--- src/rtl/request_unit.sv ---
// request_unit: sequences instruction/data memory requests for the single-cycle
// datapath, holds a sticky halt and keeps a saturating stall-cycle counter.
module request_unit #(
  parameter int unsigned CNT_W = 16
) (
  input  logic             CLK,
  input  logic             nRST,
  input  logic             cu_dREN,
  input  logic             cu_dWEN,
  input  logic             cu_halt,
  input  logic             ihit,
  input  logic             dhit,
  output logic             imemREN,
  output logic             dmemREN,
  output logic             dmemWEN,
  output logic             pc_en,
  output logic             halt,
  output logic             proto_err,
  output logic [CNT_W-1:0] stall_cnt
);

  localparam logic [CNT_W-1:0] CNT_MAX = {CNT_W{1'b1}};

  typedef enum logic [1:0] {
    ST_RUN  = 2'd0,
    ST_DATA = 2'd1,
    ST_HALT = 2'd2
  } state_e;

  state_e           state_q, state_d;
  logic             dren_q, dren_d;
  logic             dwen_q, dwen_d;
  logic             halt_q, halt_d;
  logic             perr_q, perr_d;
  logic [CNT_W-1:0] cnt_q, cnt_d;

  // Next-state, latched requests and the combinational PC enable.
  always_comb begin
    state_d = state_q;
    dren_d  = dren_q;
    dwen_d  = dwen_q;
    perr_d  = perr_q;
    pc_en   = 1'b0;
    unique case (state_q)
      ST_RUN: begin
        pc_en = ihit & ~cu_halt & ~cu_dREN & ~cu_dWEN;
        if (ihit) begin
          if (cu_halt) begin
            state_d = ST_HALT;
          end else if (cu_dREN | cu_dWEN) begin
            state_d = ST_DATA;
            dren_d  = cu_dREN;
            // A simultaneous load+store is a decoder bug: the read wins.
            dwen_d  = cu_dWEN & ~cu_dREN;
            if (cu_dREN & cu_dWEN) begin
              perr_d = 1'b1;
            end
          end
        end
      end
      ST_DATA: begin
        pc_en = dhit;
        if (dhit) begin
          state_d = ST_RUN;
          dren_d  = 1'b0;
          dwen_d  = 1'b0;
        end
      end
      ST_HALT: begin
        state_d = ST_HALT;
      end
      default: begin
        state_d = ST_RUN;
        dren_d  = 1'b0;
        dwen_d  = 1'b0;
      end
    endcase
    halt_d = (state_d == ST_HALT);
  end

  // Stall counter: counts non-advancing cycles outside HALT, saturating.
  always_comb begin
    cnt_d = cnt_q;
    if ((state_q != ST_HALT) && !pc_en && (cnt_q != CNT_MAX)) begin
      cnt_d = cnt_q + CNT_W'(1);
    end
  end

  // State and output registers with asynchronous reset.
  always_ff @(posedge CLK or negedge nRST) begin
    if (!nRST) begin
      state_q <= ST_RUN;
      dren_q  <= 1'b0;
      dwen_q  <= 1'b0;
      halt_q  <= 1'b0;
      perr_q  <= 1'b0;
      cnt_q   <= '0;
    end else begin
      state_q <= state_d;
      dren_q  <= dren_d;
      dwen_q  <= dwen_d;
      halt_q  <= halt_d;
      perr_q  <= perr_d;
      cnt_q   <= cnt_d;
    end
  end

  assign imemREN   = (state_q != ST_HALT);
  assign dmemREN   = dren_q;
  assign dmemWEN   = dwen_q;
  assign halt      = halt_q;
  assign proto_err = perr_q;
  assign stall_cnt = cnt_q;

endmodule

--- config.mk ---
export PLATFORM = asap7
export DESIGN_NAME = request_unit
export DESIGN_NICKNAME = d
export VERILOG_FILES = /design/src/rtl/request_unit.sv
export SDC_FILE = /design/constraint.sdc
export NUM_CORES = 1
export LEC_CHECK = 0
export BUFFER_PORTS_ARGS = -buffer_cell BUFx4_ASAP7_75t_R
export CAP_MARGIN = 30
export CORE_ASPECT_RATIO = 1.4
export CORE_MARGIN = 1
export CORE_UTILIZATION = 58
export CORNER = WC
export CTS_CLUSTER_DIAMETER = 25
export DETAILED_ROUTE_END_ITERATION = 8
export HOLD_SLACK_MARGIN = 15.0
export PLACE_DENSITY = 0.86
export SLEW_MARGIN = 25
export SYNTH_ARGS = -nofsm -noshare
export SYNTH_HDL_FRONTEND = slang
export SYNTH_SLANG_ARGS = --single-unit
--- constraint.sdc ---
# times in ps, capacitances in fF
create_clock -name CLK -period 1150 [get_ports CLK]
set_input_delay 115 -clock CLK [delete_from_list [all_inputs] [get_ports CLK]]
set_output_delay 115 -clock CLK [all_outputs]
set_load 5 [all_outputs]
==> results.cfg, run 1 <==
[critical_path]
cp_data_required_time_ps = 1035
rr_startpoint = stall_cnt[0]
reg2reg_to = stall_cnt[10]
startpoint = state_q[0]
worstSetupStartpointType = flip-flop
critPathKind = flip-flop to primary output
worstSetupEndpoint = pc_en
worst-r2r-cell-count = 5
cp.arrival_ps = 384
critPathMaxFanout = 8
r2r_setup_slack_ps = 689
crit_path_end_kind = primary output

[clock_network]
clk_path_buf_depth = 2
postCtsSetupRepairBufs = 0
cts_made_buffers = 3
root_buffer = BUFx2
htreeDepth = 1
clk_pin_slew_ps = 51
cts_tree = done
cts_hold_buffers = 0
ctsResizeCount = 0
cts.sinks = 21
clk_latency_ps = 68

[route]
m4_length_um = 21
drt_iter0_markers = 30
via_count = 1120
avgRoutedWirePerCell_um = 1.363
drc_errors = 0
finalWirelength_um = 278
wl_m2_um = 99
via_per_inst = 5.490
ant_nets = 0
drt_pre_antenna_iters = 2
dr_wl_m3_um = 146

[synth]
ys_seq_elements = 21
synth_area_leaders = DFFASRHQNx1 (49%), INVx1 (6.2%), XNOR2x2 (6.0%)
synth-main-ff-cell = DFFASRHQNx1
synth_top_area_cell = DFFASRHQNx1
synth_cell_types = 25
synth_top_area_frac = 0.4923
yosysSeqAreaShare = 0.4923
syn_inst = 110
synthArstFlopShare = 1.000
synthesis.area_um2 = 16.17
avgSynthCellArea_um2 = 0.1470
yosys_warnings = 1

[place]
place_congestion = 0.5475
io_buffers = 28
dpl.hpwl_um = 227.2

[sta]
slew_viol_final = 0
rsz0062_at_grt = no
fin_crit_sh = 0.4337
holdWs_ps = 47.93
finalWorstPathRequiredPeriod_ps = 498.8
hold_viol_final = 0
timing.fmax_ghz = 2.005
tightest_slew_ps = 109.6
tns_ps = 0
slew_headroom = 0.6575
finalSetupViolations = 0
skew_ps = 6.182

[die]
fp.dieArea_um2 = 53.29
die_w_um = 6.462
num_rows = 22
die_y_um = 8.247
ios = 29
core_area_um2 = 26.30
start_util = 0.6147

[power]
irDropWorstVdd_uv = 1790
powerDensity_nw_per_um2 = 3332
fin_total_pwr_mw = 0.07044
p_leak_nw = 216.7

[layout]
post-route-util = 0.8038
syn_to_final_growth_pct = 30.75
nets = 168
diodes = 0
drive_gt1_frac = 0.3500

[global_routing]
grtUsageTotal = 0.06690
grt_pass1_wl_um = 453
grt_pass1_vias = 1073
gr-total-overflow = 0
grt_max_degree = 22

[hold_path]
min_path_type = primary input to asynchronous set/reset pin

[outcome]
status = finished clean

[flow_run]
max-cap-violations = 0
where the power goes:
group | total (mW) | switching [mW] | leakage, nW | internal, mW
clock network | 0.00752 | 0.00475 | 3.77 | 0.00276
logic | 0.0362 | 0.0206 | 160 | 0.0155
registers | 0.0268 | 0.00463 | 52.9 | 0.0221
total | 0.0704 | 0.0299 | 217 | 0.0403
synth_stat cells, types with 3 or more instances:
library cell,n
INVx1,23
AND3x2,4
AO21x1,6
AND4x2,4
OR5x1,3
XNOR2x1,4
NOR2x1,8
AND3x1,4
INVx2,3
DFFASRHQNx1,21
AND4x1,3
XNOR2x2,6
AOI21x1,5
per-stage QoR:
stage,setup WS (ps),instances,cell area [um^2]
final,651.2,204,21.14
after global routing,629.6,204,21.14
after floorplan,706.3,130,17.04
after CTS,652.0,204,21.14
after global placement,689.6,200,20.85
after detailed placement,685.1,200,20.85
metal layers:
layer | global-route usage | part of all wire | vias up
M2 | 0.1342 | 0.36 | 615
M5 | 0.03157 | 0.040 | 0
M4 | 0.01896 | 0.076 | 15
M6 | 0 | 0 | 0
M7 | 0 | 0 | -
M1 | - | - | 428
M3 | 0.1415 | 0.53 | 62
cell type report:
class	count	area, um^2
multi-input combinational	60	6.648
clock buffer	4	0.2916
inverter	26	1.181
tie	21	0.9185
fill	124	5.161
timing repair buffer	28	2.858
tap	44	1.283
sequential	21	7.961
cell families (layout without fill, tap and decap cells):
group / after synthesis / in the layout / share of synthesized area
simple gates: 38 / 38 / 0.2335
buf+inv: 28 / 58 / 0.09378
flops: 21 / 21 / 0.4923
compound gates: 12 / 12 / 0.07484
xor+xnor: 10 / 10 / 0.1028
other cells: 1 / 21 / 0.002705
registers in the layout (all words and copies together), names as in the netlist:
name       flops
state_q        1
dmemREN        1
halt           1
proto_err      1
stall_cnt     16
dmemWEN        1
placed cells by master, fill, tap and decap left out, drive strengths merged, types with 5 or more instances in the layout:
master / count
BUF: 32
INV: 26
DFFASRHQN: 21
TIEHI: 21
XNOR2: 10
NOR2: 8
AND3: 8
AO21: 7
AND4: 7
AOI21: 5
worst min-delay path by stage:
| stage | slack [ps] | cells after the start | end |
|---|---|---|---|
| 2_1_floorplan | 86 | 1 | stall_cnt[14] |
| 3_3_place_gp | 90 | 1 | stall_cnt[14] |
| 3_5_place_dp | 93 | 1 | stall_cnt[14] |
| 4_1_cts | 47 | 1 | stall_cnt[6] |
| 5_1_grt | 42 | 1 | stall_cnt[6] |
| 6_report | 48 | 1 | stall_cnt[6] |
worst max-delay path, cell delays in order, from the launching register on:
cell and delay (ps):
DFFASRHQNx1 138, INVx1 34, OR5x1 73, NAND2x1 25, BUFx4 45
(Power assumes the default switching activity.)
==> run 2, diff against run 1 <==
--- a/config.mk
+++ b/config.mk
@@ -5,16 +5,17 @@
 export SDC_FILE = /design/constraint.sdc
 export NUM_CORES = 1
 export LEC_CHECK = 0
+export ABC_AREA = 1
 export BUFFER_PORTS_ARGS = -buffer_cell BUFx4_ASAP7_75t_R
 export CAP_MARGIN = 30
 export CORE_ASPECT_RATIO = 1.4
 export CORE_MARGIN = 1
-export CORE_UTILIZATION = 58
+export CORE_UTILIZATION = 57
 export CORNER = WC
 export CTS_CLUSTER_DIAMETER = 25
 export DETAILED_ROUTE_END_ITERATION = 8
 export HOLD_SLACK_MARGIN = 15.0
-export PLACE_DENSITY = 0.86
+export PLACE_DENSITY = 0.82
 export SLEW_MARGIN = 25
 export SYNTH_ARGS = -nofsm -noshare
 export SYNTH_HDL_FRONTEND = slang
==> constraint.sdc (replaced) <==
# times in ps, capacitances in fF
create_clock -name CLK -period 480 [get_ports CLK]
set_input_delay 48 -clock CLK [delete_from_list [all_inputs] [get_ports CLK]]
set_output_delay 48 -clock CLK [all_outputs]
set_load 5 [all_outputs]
==> run 2 against run 1 <==
Clock skew increased by 0.92 ps. Die area increased by 29%. Sequential power increased by 73%. Synthesized area increased by 39%. Global-route usage increased by 0.43 points. Critical path depth increased by 1. Register-to-register slack got worse by 650 ps. Clock-buffer cell count unchanged. Clock power increased to 2.5 times the previous value. Routed wire length increased by 31%. Critical endpoint unchanged. Largest cell class is now multi-input gates.
==> results.cfg, run 2 <==
[outcome]
status = finished clean

[synth]
yosysSeqAreaShare = 0.3539
avgSynthCellArea_um2 = 0.1397
synthTopCellsByCount = NAND2x1 (24), INVx1 (23), DFFASRHQNx1 (21)
synthMostInstantiatedCell = NAND2x1
synth_cell_types = 23
synth-main-ff-cell = DFFASRHQNx1
synthArstFlopShare = 1.000
synthesis.area_um2 = 22.50
synth_top_area_cell = DFFASRHQNx1
synth_area_leaders = DFFASRHQNx1 (35%), XOR2x2 (11%), NAND2x1 (9.3%)
ys_seq_elements = 21
yosys_warnings = 1
synth_top_area_frac = 0.3539
syn_inst = 161

[critical_path]
r2r_setup_slack_ps = 41
crit_family = flip-flops
reg2reg_to = stall_cnt[4]
critPathMaxFanout = 5
rr_startpoint = state_q[0]
worstSetupStartpointType = flip-flop
max_stage_delay_ps = 132
critPathKind = flip-flop to primary output
crit_path_end_kind = primary output
cp_data_required_time_ps = 432
crit_chain = NAND2x1 > NOR2x1 > AOI21x1 > INVx1 > BUFx4
slowest_stage = DFFASRHQNx1
critPathBufInv = 2
cp.arrival_ps = 393
worst-r2r-cell-count = 6

[layout]
syn_to_final_growth_pct = 24.50
drive_gt1_frac = 0.3302
mostFrequentLayoutCells = BUFx4 (28), NAND2x1 (24), INVx1 (23)
largest_register_ffs = 16
post-route-util = 0.7335
nFillCells = 206
multiInputGateArea_um2 = 12.80
nets = 223
seqCellArea_um2 = 7.961
final_cell_area_um2 = 28.01
final_common_cell = BUFx4
diodes = 0
finalNonFillerCells = 269

[route]
top_layer_used = M5
drt_pre_antenna_iters = 2
via_per_inst = 5.539
wl_m2_um = 118
via_count = 1490
m4_length_um = 27
dr_wl_m3_um = 201
drt_iter0_markers = 17
drc_errors = 0
avgRoutedWirePerCell_um = 1.357
ant_nets = 0
finalWirelength_um = 365

[sta]
finalWorstPathRequiredPeriod_ps = 441.4
timing.fmax_ghz = 2.265
slew_headroom = 0.4918
fin_crit_sh = 0.9197
tns_ps = 0
finalSetupViolations = 0
rsz0062_at_grt = no
skew_ps = 7.098
slew_viol_final = 0
tightest_slew_ps = 162.6
hold_viol_final = 0

[hold_path]
min_path_type = primary input to flip-flop
min_from = dhit
min_to = state_q[0]
whs_path_depth = 4

[clock_network]
clk_path_buf_depth = 2
cts_tree = done
htreeDepth = 1
cts_made_buffers = 3
root_buffer = BUFx2
clk_latency_ps = 70
cts.sinks = 21
clk_pin_slew_ps = 54
postCtsSetupRepairBufs = 0

[flow_run]
max-cap-violations = 0

[die]
ios = 29
core_area_um2 = 38.19
start_util = 0.5892
num_rows = 27
die_w_um = 7.309
fp.dieArea_um2 = 68.95
die_y_um = 9.433

[global_routing]
grt_pass1_vias = 1542
gr-total-overflow = 0
grt_pass1_wl_um = 635
grtUsageTotal = 0.07122
grt_max_degree = 22

[place]
io_buffers = 28
dpl.hpwl_um = 301.1
place_congestion = 0.5164
postPlaceCellArea_um2 = 27.50
place_inst = 262

[power]
fin_total_pwr_mw = 0.1243
p_leak_nw = 313.1
powerDensity_nw_per_um2 = 4438
irDropWorstVdd_uv = 1633
## run 2: repair_timing
| item | CTS | global route |
|---|---|---|
| gates resized for setup | 0 | 0 |
| setup endpoints to repair | 0 | 0 |
| hold buffers | 3 | 0 |
| endpoints found under the hold margin | 22 | 0 |
## run 2: routing by layer
layer	up-vias	GRT usage
M1	582	-
M2	820	0.1354
M3	67	0.1561
M4	21	0.02061
M5	0	0.03232
M6	0	0
M7	-	0
## run 2: cells by family (layout without fill, tap and decap cells)
group	after synthesis	count (layout)	synth area share
buf+inv	30	64	0.07518
simple gates	70	70	0.3409
flops	21	21	0.3539
other cells	1	21	0.001944
xor+xnor	15	15	0.1069
compound gates	24	24	0.1212
## run 2: final cells by class
type,instances,area share
tie cells,21,0.03280
well taps,54,0.05622
repair buffers,33,0.1150
flip-flops and latches,21,0.2842
inverters,27,0.04425
clock buffers,4,0.01041
multi-input cells,109,0.4571
## run 2: how the worst max path moves through the flow
stage | start | end | slack, ps | depth (start not counted)
floorplan | state_q[0] | stall_cnt[8] | 56 | 8
global placement | stall_cnt[0] | stall_cnt[0] | 54 | 6
detailed placement | state_q[0] | stall_cnt[0] | 47 | 5
CTS | state_q[0] | pc_en | 38 | 5
global route | state_q[0] | stall_cnt[4] | 19 | 6
finish | state_q[0] | pc_en | 39 | 5
## run 2: worst register-to-register path, stage by stage (launching register included)
cell         delay, ps
DFFASRHQNx1        132
INVx1               38
AND3x1              54
AOI211x1            32
NAND2x2             97
NAND2x1             37
NAND2x1             23
## run 2: power breakdown
| part | switching (mW) | internal [mW] |
|---|---|---|
| Combinational | 0.0321 | 0.0267 |
| Sequential | 0.00710 | 0.0392 |
| Clock | 0.0122 | 0.00662 |
| Total | 0.0514 | 0.0726 |
## run 2: stage by stage
step,hold slack (ps),setup slack (ps)
3_5_place_dp,67.95,47.06
2_1_floorplan,19.75,56.39
3_3_place_gp,67.79,54.35
4_1_cts,23.36,38.49
6_report,24.57,38.57
5_1_grt,24.46,19.23
